[src/rtl/ps2_keyboard.sv]
// ps2_keyboard
//   Receives scan-code set 2 bytes from a PS/2 keyboard and presents the Hack
//   keycode of the currently held key (0 when none). The output drives the
//   Hack keyboard register directly.
//
// Ports
//   clk        in   system clock
//   reset      in   synchronous active-high reset
//   ps2_clk    in   raw PS/2 clock line (asynchronous)
//   ps2_data   in   raw PS/2 data line (asynchronous)
//   keycode    out  [15:0] Hack keycode of held key, 0 when none
//   scan_byte  out  [7:0] last correctly framed byte
//   scan_valid out  one-cycle strobe, scan_byte just updated
//   frame_err  out  one-cycle strobe on parity, stop or timeout error
module ps2_keyboard #(
  parameter int FILTER_LEN = 8,
  parameter int TIMEOUT    = 50000
) (
  input  logic        clk,
  input  logic        reset,
  input  logic        ps2_clk,
  input  logic        ps2_data,
  output logic [15:0] keycode,
  output logic [7:0]  scan_byte,
  output logic        scan_valid,
  output logic        frame_err
);

  localparam int FCW = $clog2(FILTER_LEN + 1);
  localparam int TCW = $clog2(TIMEOUT + 1);

  typedef enum logic [1:0] {IDLE, DATA, PARITY, STOP} state_t;

  logic [1:0]     r_clkSync, r_dataSync;
  logic           r_filtClk;
  logic [FCW-1:0] r_filtCnt;
  logic           w_clkS, w_dataS, w_filtFlip, w_fall;

  state_t         r_state, w_stateNext;
  logic [2:0]     r_bitCnt, w_bitCntNext;
  logic [7:0]     r_shift, w_shiftNext;
  logic           r_parity, w_parityNext;
  logic [TCW-1:0] r_idleCnt, w_idleCntNext;
  logic           w_validNext, w_errNext;

  logic           r_scanValid, r_frameErr;
  logic [7:0]     r_scanByte;
  logic           r_ext, r_brk;
  logic [15:0]    r_keycode, w_mapped;

  assign w_clkS  = r_clkSync[1];
  assign w_dataS = r_dataSync[1];

  // The filtered clock flips on the FILTER_LEN-th consecutive differing sample;
  // a 1->0 flip is the single-cycle fall event that samples data.
  assign w_filtFlip = (w_clkS != r_filtClk) && (r_filtCnt == FCW'(FILTER_LEN - 1));
  assign w_fall     = w_filtFlip && r_filtClk;

  // Two-flop synchronizers; idle PS/2 lines are high, so reset to 1.
  always_ff @(posedge clk) begin
    if (reset) begin
      r_clkSync  <= 2'b11;
      r_dataSync <= 2'b11;
    end else begin
      r_clkSync  <= {r_clkSync[0], ps2_clk};
      r_dataSync <= {r_dataSync[0], ps2_data};
    end
  end

  // Glitch filter: count consecutive samples disagreeing with the filtered
  // level, restart the count on any agreeing sample.
  always_ff @(posedge clk) begin
    if (reset) begin
      r_filtClk <= 1'b1;
      r_filtCnt <= '0;
    end else if (w_clkS == r_filtClk) begin
      r_filtCnt <= '0;
    end else if (w_filtFlip) begin
      r_filtClk <= w_clkS;
      r_filtCnt <= '0;
    end else begin
      r_filtCnt <= r_filtCnt + FCW'(1);
    end
  end

  // Frame deserializer next-state logic. A stalled frame is abandoned once the
  // idle counter reaches TIMEOUT; that check takes priority over a late fall.
  always_comb begin
    w_stateNext   = r_state;
    w_bitCntNext  = r_bitCnt;
    w_shiftNext   = r_shift;
    w_parityNext  = r_parity;
    w_validNext   = 1'b0;
    w_errNext     = 1'b0;
    w_idleCntNext = (r_state == IDLE || w_fall) ? '0 : r_idleCnt + TCW'(1);
    if (r_state != IDLE && r_idleCnt == TCW'(TIMEOUT)) begin
      w_stateNext   = IDLE;
      w_errNext     = 1'b1;
      w_shiftNext   = '0;
      w_idleCntNext = '0;
    end else if (w_fall) begin
      case (r_state)
        IDLE: begin
          if (!w_dataS) begin
            w_bitCntNext = '0;
            w_stateNext  = DATA;
          end
        end
        DATA: begin
          w_shiftNext  = {w_dataS, r_shift[7:1]};
          w_bitCntNext = r_bitCnt + 3'd1;
          if (r_bitCnt == 3'd7) w_stateNext = PARITY;
        end
        PARITY: begin
          w_parityNext = w_dataS;
          w_stateNext  = STOP;
        end
        STOP: begin
          if (w_dataS && (^{r_shift, r_parity})) w_validNext = 1'b1;
          else                                   w_errNext   = 1'b1;
          w_stateNext = IDLE;
        end
        default: w_stateNext = IDLE;
      endcase
    end
  end

  // Frame state and registered strobes.
  always_ff @(posedge clk) begin
    if (reset) begin
      r_state     <= IDLE;
      r_bitCnt    <= '0;
      r_shift     <= '0;
      r_parity    <= 1'b0;
      r_idleCnt   <= '0;
      r_scanValid <= 1'b0;
      r_frameErr  <= 1'b0;
      r_scanByte  <= '0;
    end else begin
      r_state     <= w_stateNext;
      r_bitCnt    <= w_bitCntNext;
      r_shift     <= w_shiftNext;
      r_parity    <= w_parityNext;
      r_idleCnt   <= w_idleCntNext;
      r_scanValid <= w_validNext;
      r_frameErr  <= w_errNext;
      if (w_validNext) r_scanByte <= r_shift;
    end
  end

  // Set-2 to Hack map. Zero means unmapped; E0-prefixed codes only map arrows.
  function automatic logic [15:0] mapCode(input logic [7:0] code, input logic ext);
    logic [15:0] v;
    v = 16'h0000;
    if (ext) begin
      case (code)
        8'h6B: v = 16'd130;
        8'h75: v = 16'd131;
        8'h74: v = 16'd132;
        8'h72: v = 16'd133;
        default: v = 16'h0000;
      endcase
    end else begin
      case (code)
        8'h1C: v = 16'h41; 8'h32: v = 16'h42; 8'h21: v = 16'h43; 8'h23: v = 16'h44;
        8'h24: v = 16'h45; 8'h2B: v = 16'h46; 8'h34: v = 16'h47; 8'h33: v = 16'h48;
        8'h43: v = 16'h49; 8'h3B: v = 16'h4A; 8'h42: v = 16'h4B; 8'h4B: v = 16'h4C;
        8'h3A: v = 16'h4D; 8'h31: v = 16'h4E; 8'h44: v = 16'h4F; 8'h4D: v = 16'h50;
        8'h15: v = 16'h51; 8'h2D: v = 16'h52; 8'h1B: v = 16'h53; 8'h2C: v = 16'h54;
        8'h3C: v = 16'h55; 8'h2A: v = 16'h56; 8'h1D: v = 16'h57; 8'h22: v = 16'h58;
        8'h35: v = 16'h59; 8'h1A: v = 16'h5A;
        8'h45: v = 16'h30; 8'h16: v = 16'h31; 8'h1E: v = 16'h32; 8'h26: v = 16'h33;
        8'h25: v = 16'h34; 8'h2E: v = 16'h35; 8'h36: v = 16'h36; 8'h3D: v = 16'h37;
        8'h3E: v = 16'h38; 8'h46: v = 16'h39;
        8'h29: v = 16'h20;
        8'h5A: v = 16'd128;
        8'h66: v = 16'd129;
        8'h76: v = 16'd140;
        default: v = 16'h0000;
      endcase
    end
    return v;
  endfunction

  assign w_mapped = mapCode(r_scanByte, r_ext);

  // Make/break decoder driven by accepted bytes; prefixes only set flags, and
  // a break clears the keycode only when it releases the key being shown.
  always_ff @(posedge clk) begin
    if (reset) begin
      r_ext     <= 1'b0;
      r_brk     <= 1'b0;
      r_keycode <= '0;
    end else if (r_scanValid) begin
      if (r_scanByte == 8'hE0) begin
        r_ext <= 1'b1;
      end else if (r_scanByte == 8'hF0) begin
        r_brk <= 1'b1;
      end else begin
        r_ext <= 1'b0;
        r_brk <= 1'b0;
        if (w_mapped != 16'h0000) begin
          if (!r_brk)                    r_keycode <= w_mapped;
          else if (w_mapped == r_keycode) r_keycode <= '0;
        end
      end
    end
  end

  assign keycode    = r_keycode;
  assign scan_byte  = r_scanByte;
  assign scan_valid = r_scanValid;
  assign frame_err  = r_frameErr;

endmodule

[config.mk]
export PLATFORM = asap7
export DESIGN_NAME = ps2_keyboard
export DESIGN_NICKNAME = d
export VERILOG_FILES = /design/src/rtl/ps2_keyboard.sv
export SDC_FILE = /design/constraint.sdc
export NUM_CORES = 1
export LEC_CHECK = 0
export ABC_CLOCK_PERIOD_IN_PS = 350
export BUFFER_PORTS_ARGS = -buffer_cell BUFx4_ASAP7_75t_R
export CAP_MARGIN = 40
export CORE_UTILIZATION = 47
export CORNER = BC
export DETAILED_ROUTE_END_ITERATION = 10
export HOLD_SLACK_MARGIN = 6.0
export PLACE_DENSITY = 0.69
export SYNTH_ARGS = -nofsm -noshare
export SYNTH_HDL_FRONTEND = slang
export SYNTH_SLANG_ARGS = --single-unit
[constraint.sdc]
# times in ps, capacitances in fF
create_clock -name clk -period 350 [get_ports clk]
set_input_delay 70 -clock clk [delete_from_list [all_inputs] [get_ports clk]]
set_output_delay 70 -clock clk [all_outputs]
set_load 5 [all_outputs]
* Yosys cells after proc, flatten, opt, wreduce, memory -nomap -nowiden *
Memory sizes are Yosys's and may differ from the RTL's. A register that Yosys moved wholly into a read port is not among the register bits.
Index checks and enable logic that the tools add are counted.
W data, S select, Z words.

word-level totals
  bits in registers = 67
  latch bits = 0
  memory bits (writable) = 0
  memory bits (read-only) = 1,024
  input bits = 4
  output and inout bits = 26
  memories = 1

memories
  name              words  width  read ports  clocked after memory_dff  write ports  line  source
  (name not given)  128    8      1           1                         0            164   case (code)

cells by class
  add/sub/neg operators = 3
  multiply operators = 0
  divide/modulo/power cells = 0
  magnitude comparators = 0
  eq/ne operators = 19
  shift-type cells = 0
  multiplexer cells = 23
  bitwise operators = 4
  reductions and logical operators = 21

operator list
  cell                     number
  $mux W16                 4
  $eq A8 B7 Y1 const B     4
  $pmux W8 S4              1
  $add A16 B1 Y16 const B  1
  $eq A16 B16 Y1           1
  $eq A16 B16 Y1 const B   1
  $eq A8 B8 Y1 const B     2
  $reduce_bool A16 Y1      1
  $mux W7                  2
  $mux W1                  11
  $reduce_xor A9 Y1        1
  $pmux W2 S4              1
  $reduce_and A2 Y1        4
  $ne A2 B2 Y1 const B     3
  $pmux W3 S2              1
  $reduce_and A3 Y1        2
  $reduce_or A3 Y1         2
  $reduce_and A5 Y1        1
  $add A4 B1 Y4 const B    1
  $eq A2 B2 Y1 const B     2
  $eq A4 B3 Y1 const B     1
  $logic_and A1 B1 Y1      4
  $mux W2                  2
  $not A1 Y1               4
  other kinds (12)         13

* Longest topological paths before layout *
Gate-level depths: netlist of the first run.

  depth in word-level cells = 8
  mapped depth = 14

* Worst setup path before layout of the first run *
No wires, ideal clock.

  kind = register -> register
  start point = register r_filtCnt[0]
  end point = register with a tool-made name
  setup time = 10.1 ps
  arrival = 335.1 ps
  data required time = 339.9 ps
  path slack = 4.8 ps
  stages on the path, launching flop included = 13
  period minus slack after synthesis = 345.2 ps
  cell sequence = DFFHQNx1 OR3x2 OR4x2 OR2x6 OR3x2 OR3x1 BUFx6f AO211x2 BUFx6f AND2x4 OA211x2 OR4x1 OA211x2

RTL lines
  what                    line  source
  start, declared         36    logic [FCW-1:0] r_filtCnt;
  start signal, assigned  82    r_filtCnt <= r_filtCnt + FCW'(1);

==> metrics, run 1 <==
first-pass iteration count of the detailed router 4; sequential area share after synthesis 33.23%; clock skew 2.936 ps; RSZ-0062 raised after global routing false; critical path class register to register; clock network power share 46.7%; largest net degree at the start of global routing 22; worst reg2reg path startpoint r_filtCnt[1]; DRT iter0 DRCs 104; I/O pins 30; DP Worst Slack 2.791 ps; Setup crit end kind register; Synth Flop Type DFFHQNx1; residual DRC count 0; setup TNS 0 ps; internal power 0.0004384 W; Hold Path Class register to register; Net count, final 501; Final Routed Wirelength 1064 um; CP Launch Point r_filtCnt[1]; Req. time, crit path 396 ps; full die area 173.8 um2; Async S/R FF share, synth 0%; routability-driven placement congestion ratio 0.5967; Final WS setup 9.949 ps; Synth warnings 1; Post-DRT Antenna Nets 0; count of pins over their slew limit 0; Wirelength per Cell 1.822 um; Max Freq 2.941 GHz; layout cell share with drive strength beyond 1 39.84%; NetSw 0.0001251 W; final hold vios 0; fillcell total 625; Seq cells post-synth 67; hold buffers post-CTS 0; min cycle time layout 340.1 ps; antenna diode count 0; worst slew pin tran 80.82 ps; wl on M2 415 um; reg2reg setup slack 10 ps; GRT overflow 0; Buffers on Ports 21; initial core utilization 47.74%; Worst EP arrival 386 ps; clk buf depth 2; CP startpoint kind register; die width 13.18 um; worst skew pair latency 47 ps; TritonCTS buffer count 9; Mapped Area 58.79 um2; library cells used by synthesis 42; area of the core 123.1 um2; Final Cycle Share 97.16%; Via density 7.154; LEAKAGE 46.49 nW; CTS H-tree depth 3; Area growth syn-to-layout 10.24%; CTS sink cnt 67; vias in the first global route 3829; site row count 41; CP max FO 10; WL M4 106 um; Worst VDD drop 5.419 mV; DP HPWL 809.8 um; mean post-synth cell area 0.1248 um2; # setup viols final 0; DR WL M3 516 um; GRT Total Usage 7.564%; max cap viols 0; global-route wire length before repair 1752 um; PwrDens 8696 nW/um2; Sw Share 22.20%; Comb pwr share 2.1%; routed vias 4178; CTS tree built; status complete, no violations; Die H 13.18 um; Syn Inst Count 471; Worst-path clk slew 17 ps; Slew headroom 74.75%; Root Buffer BUFx4; Reg2Reg Depth 12; Flop pwr share 51.2%
-- routing by layer --
layer | GRT usage [%] | share of wire [%] | up-vias
M1 | - | - | 1693
M3 | 14.87 | 48 | 236
M6 | 0 | 0 | 0
M7 | 0 | 0 | -
M4 | 2.712 | 10 | 29
M2 | 17.02 | 39 | 2220
M5 | 2.437 | 2.4 | 0
-- logic make-up (layout without fill, tap and decap cells) --
group,count (synthesis),after routing,synth area share [%]
other cells,1,8,0.07440
flops,67,67,33.23
buf+inv,87,111,9.127
xor+xnor,23,23,6.275
compound gates,108,108,21.48
simple gates,185,185,29.81
-- worst max-delay path, stage by stage, from the launching register on --
cell	delay, ps
DFFHQNx1	46
OR3x2	33
OR4x2	35
OR2x6	22
OR3x2	32
OR3x2	37
AO211x2	23
INVx1	13
BUFx3	22
NAND2x1	7
OA211x2	25
OR3x1	21
OA22x2	18
-- final cells by class --
| class | count | area (um2) | share of cell area (%) |
|---|---|---|---|
| Clock buffer | 13 | 1.895 | 2.925 |
| Multi-Input combinational cell | 316 | 33.85 | 52.24 |
| Timing Repair Buffer | 44 | 4.155 | 6.412 |
| Inverter | 51 | 2.333 | 3.600 |
| Tap cell | 82 | 2.391 | 3.690 |
| Clock inverter | 3 | 0.2916 | 0.4499 |
| Sequential cell | 67 | 19.54 | 30.15 |
| Tie cell | 8 | 0.3499 | 0.5399 |
-- power by group through the flow --
| stage | combinational [W] | sequential (W) | clock, W |
|---|---|---|---|
| after floorplan | 0.0000129 | 0.000299 | 0 |
| after global placement | 0.0000117 | 0.000300 | 0 |
| after detailed placement | 0.0000117 | 0.000300 | 0 |
| after CTS | 0.0000117 | 0.000289 | 0.000266 |
| after global routing | 0.0000123 | 0.000289 | 0.000274 |
| final | 0.0000117 | 0.000289 | 0.000263 |
-- cells in the mapped netlist (all sizes together), types with 2 or more instances --
master	n	area (um2)
AO33	3	0.4374
AO22	2	0.2624
OR4	9	0.9331
AO32	8	0.9331
AND4	16	1.633
AOI21	3	0.3499
NOR2	17	1.545
DFFHQN	67	19.54
NAND2	35	3.062
OR2	12	1.137
OA211	26	3.033
XOR2	9	1.443
AO21	19	1.662
AND2	25	2.304
OA21	26	2.654
AO211	4	0.9331
OA31	2	0.4374
BUF	36	3.033
OR5	3	0.3499
AND5	9	1.225
AND3	31	2.712
INV	51	2.333
OR3	27	2.464
OAI21	9	1.050
XNOR2	14	2.245
OA22	4	0.5832
-- cells in the final DEF (no fill, tap or decap), types with 4 or more instances in the layout --
cell type	count
DFFHQNx1	67
INVx1	46
NAND2x1	35
AND3x1	31
BUFx4	30
OA211x2	26
OA21x2	26
AND2x2	23
BUFx3	23
OR3x1	21
AO21x1	19
AND4x1	16
NOR2x1	16
XNOR2x2	14
OR2x2	11
XOR2x2	9
OAI21x1	9
AND5x1	8
OR4x1	8
AO32x1	8
TIELOx1	8
OR3x2	5
AO211x2	4
OA22x2	4
-- timing repair --
action                     in CTS  in global routing
gates resized for setup         0                  1
setup buffers                   0                  3
setup endpoints to repair       0                  6
hold endpoints to repair        0                  0
-- how the worst min path moves through the flow --
| stage | start | end | slack [ps] | cells after the start |
|---|---|---|---|---|
| 2_1_floorplan | r_clkSync[0] | r_clkSync[1] | 30 | 1 |
| 3_3_place_gp | r_clkSync[0] | r_clkSync[1] | 31 | 1 |
| 5_1_grt | r_clkSync[0] | r_clkSync[1] | 32 | 1 |
| 3_5_place_dp | r_clkSync[0] | r_clkSync[1] | 31 | 1 |
| 4_1_cts | r_clkSync[0] | r_clkSync[1] | 32 | 1 |
| 6_report | r_clkSync[0] | r_clkSync[1] | 31 | 1 |
-- stage by stage --
stage / cell area, um2 / total power, W / hold slack, ps / std cells / utilization [%]
2_1_floorplan: 59.09 / 0.0003123 / 30.38 / 478 / -
3_3_place_gp: 62.34 / 0.0003113 / 30.84 / 565 / 50.63
3_5_place_dp: 62.34 / 0.0003114 / 31.28 / 565 / 50.63
4_1_cts: 64.53 / 0.0005665 / 31.78 / 581 / 52.40
5_1_grt: 64.81 / 0.0005749 / 32.33 / 584 / 52.63
6_report: 64.81 / 0.0005636 / 31.31 / 584 / 52.63
No activity file was read; power rests on OpenSTA's default activity.
==> run 2: changes to the inputs <==
--- a/config.mk
+++ b/config.mk
@@ -8,11 +8,11 @@
 export ABC_CLOCK_PERIOD_IN_PS = 350
 export BUFFER_PORTS_ARGS = -buffer_cell BUFx4_ASAP7_75t_R
 export CAP_MARGIN = 40
-export CORE_UTILIZATION = 47
+export CORE_ASPECT_RATIO = 0.9
+export CORE_UTILIZATION = 25
 export CORNER = BC
 export DETAILED_ROUTE_END_ITERATION = 10
 export HOLD_SLACK_MARGIN = 6.0
-export PLACE_DENSITY = 0.69
 export SYNTH_ARGS = -nofsm -noshare
 export SYNTH_HDL_FRONTEND = slang
 export SYNTH_SLANG_ARGS = --single-unit
==> constraint.sdc (replaced) <==
# times in ps, capacitances in fF
create_clock -name clk -period 350 [get_ports clk]
set_input_delay 35 -clock clk [delete_from_list [all_inputs] [get_ports clk]]
set_output_delay 35 -clock clk [all_outputs]
set_load 5 [all_outputs]
==> run 2 against run 1 <==
Against the previous run: flip-flop and latch count unchanged; setup slack improved by 4.5 ps; combinational power grew 5%; sequential power barely moved; cell area grew 1.8%; sequential share of layout area is 0.54 points lower; clock skew fell by 0.24 ps; clock power is 7% higher; final cell count increased by 4.6%.
==> metrics, run 2 (synthesized netlist as in run 1, its figures left out) <==
LEAKAGE 47.01 nW (was 46.49 nW); site row count 53 (was 41); Worst-path clk slew 17 ps (about the same); Root Buffer BUFx4 (unchanged); global-route wire length before repair 1839 um (was 1752 um); Flop pwr share 49.5% (was 51.2%); largest net degree at the start of global routing 22 (unchanged); DP HPWL 848.7 um (was 809.8 um); vias in the first global route 3804 (was 3829); routability-driven placement congestion ratio 0.5532 (was 0.5967); Area growth syn-to-layout 12.25% (was 10.24%); Crit. path cell count 11 (was 12); CP startpoint kind register (unchanged); Final WS setup 14.41 ps (was 9.949 ps); GRT Total Usage 4.677% (was 7.564%); Hold Path Depth 2 (was 1); Final Cycle Share 95.88% (was 97.16%); Worst path max stage delay 44 ps (was 46 ps); Power, Total 0.0005836 W (was 0.0005636 W); min cycle time layout 335.6 ps (was 340.1 ps); first-pass iteration count of the detailed router 4 (unchanged); Die H 16.55 um (was 13.18 um); delay-heaviest family, CP simple AND/OR/NAND/NOR gates (unchanged); # setup viols final 0 (unchanged); CTS sink cnt 67 (unchanged); internal power 0.0004595 W (was 0.0004384 W); DP Worst Slack 13.30 ps (was 2.791 ps); CP Buf/Inv Count 1 (was 2); hold buffers post-CTS 2 (was 0); Slew headroom 73.41% (was 74.75%); worst slew pin tran 85.09 ps (was 80.82 ps); area of the core 230.3 um2 (was 123.1 um2); final hold vios 0 (unchanged); status complete, no violations (unchanged); CTS H-tree depth 3 (unchanged); fillcell total 998 (was 625); CP max FO 9 (was 10); Final Core Density 28.66% (was 52.63%); I/O pins 30 (unchanged); Wirelength per Cell 1.871 um (was 1.822 um); setup repair bufs after CTS 0 (unchanged); Buffers on Ports 21 (unchanged); final std cells w/o fill 611 (was 584); reg2reg setup slack 14 ps (was 10 ps); Req. time, crit path 396 ps (about the same); layout cell share with drive strength beyond 1 40.00% (was 39.84%); Net count, final 504 (was 501); clk buf depth 2 (unchanged); die width 18.16 um (was 13.18 um); setup TNS 0 ps (unchanged); Reg2Reg Depth 11 (was 12); Post-DRT Antenna Nets 0 (unchanged); clock network power share 48.4% (was 46.7%); routed vias 4284 (was 4178); Max Freq 2.980 GHz (was 2.941 GHz); Comb pwr share 2.1% (about the same); most frequent cells in the layout DFFHQNx1, INVx1, NAND2x1 (unchanged); Worst VDD drop 4.696 mV (was 5.419 mV); antenna diode count 0 (unchanged); post-cts sizing count 0 (unchanged); full die area 300.5 um2 (was 173.8 um2); Hold Path Class input port to register (was register to register); DRT iter0 DRCs 85 (was 104); CTS tree built (unchanged); Setup crit end kind register (unchanged); max cap viols 0 (unchanged); placed instance count 593 (was 565); crit path max-delay cell type DFFHQNx1 (unchanged); initial core utilization 25.53% (was 47.74%); RSZ-0062 raised after global routing false (unchanged); Sw Share 21.26% (was 22.20%); worst skew pair latency 48 ps (was 47 ps); PwrDens 8844 nW/um2 (was 8696 nW/um2); GRT overflow 0 (unchanged); critical path class register to register (unchanged); residual DRC count 0 (unchanged); Via density 7.011 (was 7.154); Worst EP arrival 382 ps (was 386 ps); most common cell after layout, fill and taps aside DFFHQNx1 (unchanged); NetSw 0.0001240 W (was 0.0001251 W); Final Routed Wirelength 1143 um (was 1064 um); TritonCTS buffer count 9 (unchanged); CP Cell Sequence AND4x1, AND5x1, AND5x2, OR3x2, OR3x1, AO211x2, INVx1, AND2x2, AND3x1, OR4x1, OA211x2 (was OR3x2, OR4x2, OR2x6, OR3x2, OR3x2, AO211x2, INVx1, BUFx3, NAND2x1, OA211x2, OR3x1, OA22x2); clock skew 2.699 ps (was 2.936 ps); count of pins over their slew limit 0 (unchanged)
run 2: power groups by stage:
stage | registers (W) | clock network, W | logic [W]
after floorplan | 0.000299 | 0 | 0.0000129
final | 0.000289 | 0.000282 | 0.0000123
after CTS | 0.000289 | 0.000287 | 0.0000124
after detailed placement | 0.000300 | 0 | 0.0000119
after global routing | 0.000289 | 0.000295 | 0.0000130
after global placement | 0.000300 | 0 | 0.0000118
run 2: layer usage:
layer / wire [um] / GRT usage, %
M2: 469 / 11.41
M3: 521 / 8.257
M4: 117 / 1.666
M5: 35 / 1.725
M6: 0 / 0
M7: 0 / 0
run 2: cell type report:
class	instances	area (um2)	area share, %
well taps	106	3.091	4.684
clock inverters	3	0.2479	0.3756
multi-input cells	316	33.84	51.28
tie cells	8	0.3499	0.5303
inverters	51	2.333	3.535
flip-flops and latches	67	19.54	29.61
clock buffers	13	2.143	3.248
repair buffers	47	4.447	6.739
run 2: worst paths after layout:
path                      start             to
hold reg to reg   r_dataSync[0]  r_dataSync[1]
hold / removal            reset    r_bitCnt[0]
setup reg to reg  r_idleCnt[11]       register
setup / recovery  r_idleCnt[11]       register
run 2: per-stage QoR:
step / cell area [um2] / hold WS [ps]
finish: 65.99 / 10.84
global route: 65.99 / 8.408
CTS: 65.99 / 8.338
detailed placement: 63.45 / 30.65
global placement: 63.45 / 31.34
floorplan: 59.09 / 30.38
==> run 3: changes to the inputs <==
==> constraint.sdc (replaced) <==
# times in ps, capacitances in fF
create_clock -name clk -period 350 [get_ports clk]
set_input_delay 70 -clock clk [delete_from_list [all_inputs] [get_ports clk]]
set_output_delay 70 -clock clk [all_outputs]
set_load 5 [all_outputs]
==> run 3 against run 2 <==
Against the previous run: critical path depth is the same; sequential share of layout area grew 0.066 points; worst hold slack gained 20 ps; via count shrank 0.65%; sequential power is essentially flat; first-iteration DRC count grew 4.7%; clock skew is essentially flat; maximum frequency shrank 0.13%; final cell count shrank 0.33%; register-to-register slack is essentially flat; critical path type unchanged; largest cell class unchanged.
==> metrics, run 3 (synthesized netlist as in run 1, its figures left out) <==
site row count 53 (unchanged); Worst-path clk slew 17 ps (about the same); CP Cell Sequence AND4x1, AND5x1, AND5x2, OR3x2, OR3x1, AO211x2, INVx1, AND2x2, AND3x1, OR4x1, OA211x2 (unchanged); routability-driven placement congestion ratio 0.5532 (unchanged); CP Buf/Inv Count 1 (unchanged); antenna diode count 0 (unchanged); vias in the first global route 3795 (was 3804); Root Buffer BUFx4 (unchanged); Worst VDD drop 4.696 mV (about the same); # setup viols final 0 (unchanged); Comb pwr share 2.0% (was 2.1%); CTS tree built (unchanged); DP HPWL 848.7 um (unchanged); Req. time, crit path 396 ps (about the same); WL M4 114 um (was 117 um); CTS sink cnt 67 (unchanged); status complete, no violations (unchanged); Net count, final 502 (was 504); post-cts sizing count 0 (unchanged); full die area 300.5 um2 (unchanged); min cycle time layout 336.0 ps (was 335.6 ps); largest net degree at the start of global routing 22 (unchanged); GRT Total Usage 4.675% (was 4.677%); wl on M2 473 um (was 469 um); clock network power share 48.4% (about the same); Final WS setup 13.98 ps (was 14.41 ps); worst slew pin tran 85.06 ps (was 85.09 ps); routed vias 4256 (was 4284); worst skew pair latency 48 ps (about the same); most frequent cells in the layout DFFHQNx1, INVx1, NAND2x1 (unchanged); Slew headroom 73.42% (was 73.41%); RSZ-0062 raised after global routing false (unchanged); DP Worst Slack 13.30 ps (unchanged); Hold Slack 30.78 ps (was 10.84 ps); Wirelength per Cell 1.869 um (was 1.871 um); global-route wire length before repair 1837 um (was 1839 um); Setup crit end kind register (unchanged); Buffers on Ports 21 (unchanged); most common cell after layout, fill and taps aside DFFHQNx1 (unchanged); PwrDens 8854 nW/um2 (was 8844 nW/um2); Max Freq 2.976 GHz (was 2.980 GHz); delay-heaviest family, CP simple AND/OR/NAND/NOR gates (unchanged); TritonCTS buffer count 9 (unchanged); setup TNS 0 ps (unchanged); Placement Cell Area 63.45 um2 (unchanged); setup repair bufs after CTS 0 (unchanged); clock skew 2.681 ps (was 2.699 ps); initial core utilization 25.53% (unchanged); DRT iter0 DRCs 89 (was 85); die width 18.16 um (unchanged); Post-DRT Antenna Nets 0 (unchanged); Worst EP arrival 382 ps (about the same); final non-filler cell area 65.84 um2 (was 65.99 um2); I/O pins 30 (unchanged); count of pins over their slew limit 0 (unchanged); Final Cycle Share 96.01% (was 95.88%); CP max FO 9 (unchanged); first-pass iteration count of the detailed router 3 (was 4); Final Routed Wirelength 1138 um (was 1143 um); internal power 0.0004591 W (was 0.0004595 W); max cap viols 0 (unchanged); critical path class register to register (unchanged); reg2reg setup slack 14 ps (about the same); clk buf depth 2 (unchanged); Worst path max stage delay 44 ps (about the same); LEAKAGE 46.93 nW (was 47.01 nW); residual DRC count 0 (unchanged); layout cell share with drive strength beyond 1 39.76% (was 40.00%); DR WL M3 513 um (was 521 um); Sw Share 21.24% (was 21.26%); Area growth syn-to-layout 12.00% (was 12.25%); Via density 6.989 (was 7.011); Flop pwr share 49.6% (was 49.5%); Die H 16.55 um (unchanged); area of the core 230.3 um2 (unchanged); final hold vios 0 (unchanged); Hold Path Class register to register (was input port to register); NetSw 0.0001238 W (was 0.0001240 W); crit path max-delay cell type DFFHQNx1 (unchanged); hold buffers post-CTS 0 (was 2); GRT overflow 0 (unchanged); CP startpoint kind register (unchanged); CTS H-tree depth 3 (unchanged)
run 3: cell count changes in the layout (fill, tap and decap cells not counted), sizes merged:
cell / change
BUF: -2
run 3: layout make-up:
type,count,area (um2)
tap,106,3.091
clock buffer,13,2.143
clock inverter,3,0.2479
inverter,51,2.333
tie,8,0.3499
fill,996,164.4
timing repair buffer,45,4.301
sequential,67,19.54
multi-input combinational,316,33.84
run 3: worst paths after layout:
check,startpoint,end,cells after the start
setup reg to reg,r_idleCnt[11],register,11
hold / removal,r_dataSync[0],r_dataSync[1],1
setup / recovery,r_idleCnt[11],register,11
hold reg to reg,r_dataSync[0],r_dataSync[1],1
run 3: routing by layer:
metal  global-route usage (%)  share of wire (%)  vias up
M5                      1.778                3.3        0
M6                          0                  0        0
M3                      8.218                 45      256
M7                          0                  0        -
M4                      1.666                 10       37
M2                      11.40                 42     2268
M1                          -                  -     1695
run 3: power by group through the flow:
stage / Clock [W] / Combinational [W] / Sequential (W)
3_3_place_gp: 0 / 0.0000118 / 0.000300
5_1_grt: 0.000295 / 0.0000125 / 0.000289
6_report: 0.000282 / 0.0000118 / 0.000289
3_5_place_dp: 0 / 0.0000119 / 0.000300
4_1_cts: 0.000287 / 0.0000119 / 0.000289
2_1_floorplan: 0 / 0.0000129 / 0.000299
run 3: stage by stage:
stage | instances | utilization [%] | power, W
floorplan | 478 | - | 0.0003123
global placement | 593 | 27.55 | 0.0003115
detailed placement | 593 | 27.55 | 0.0003116
CTS | 609 | 28.59 | 0.0005873
global route | 609 | 28.59 | 0.0005962
finish | 609 | 28.59 | 0.0005830
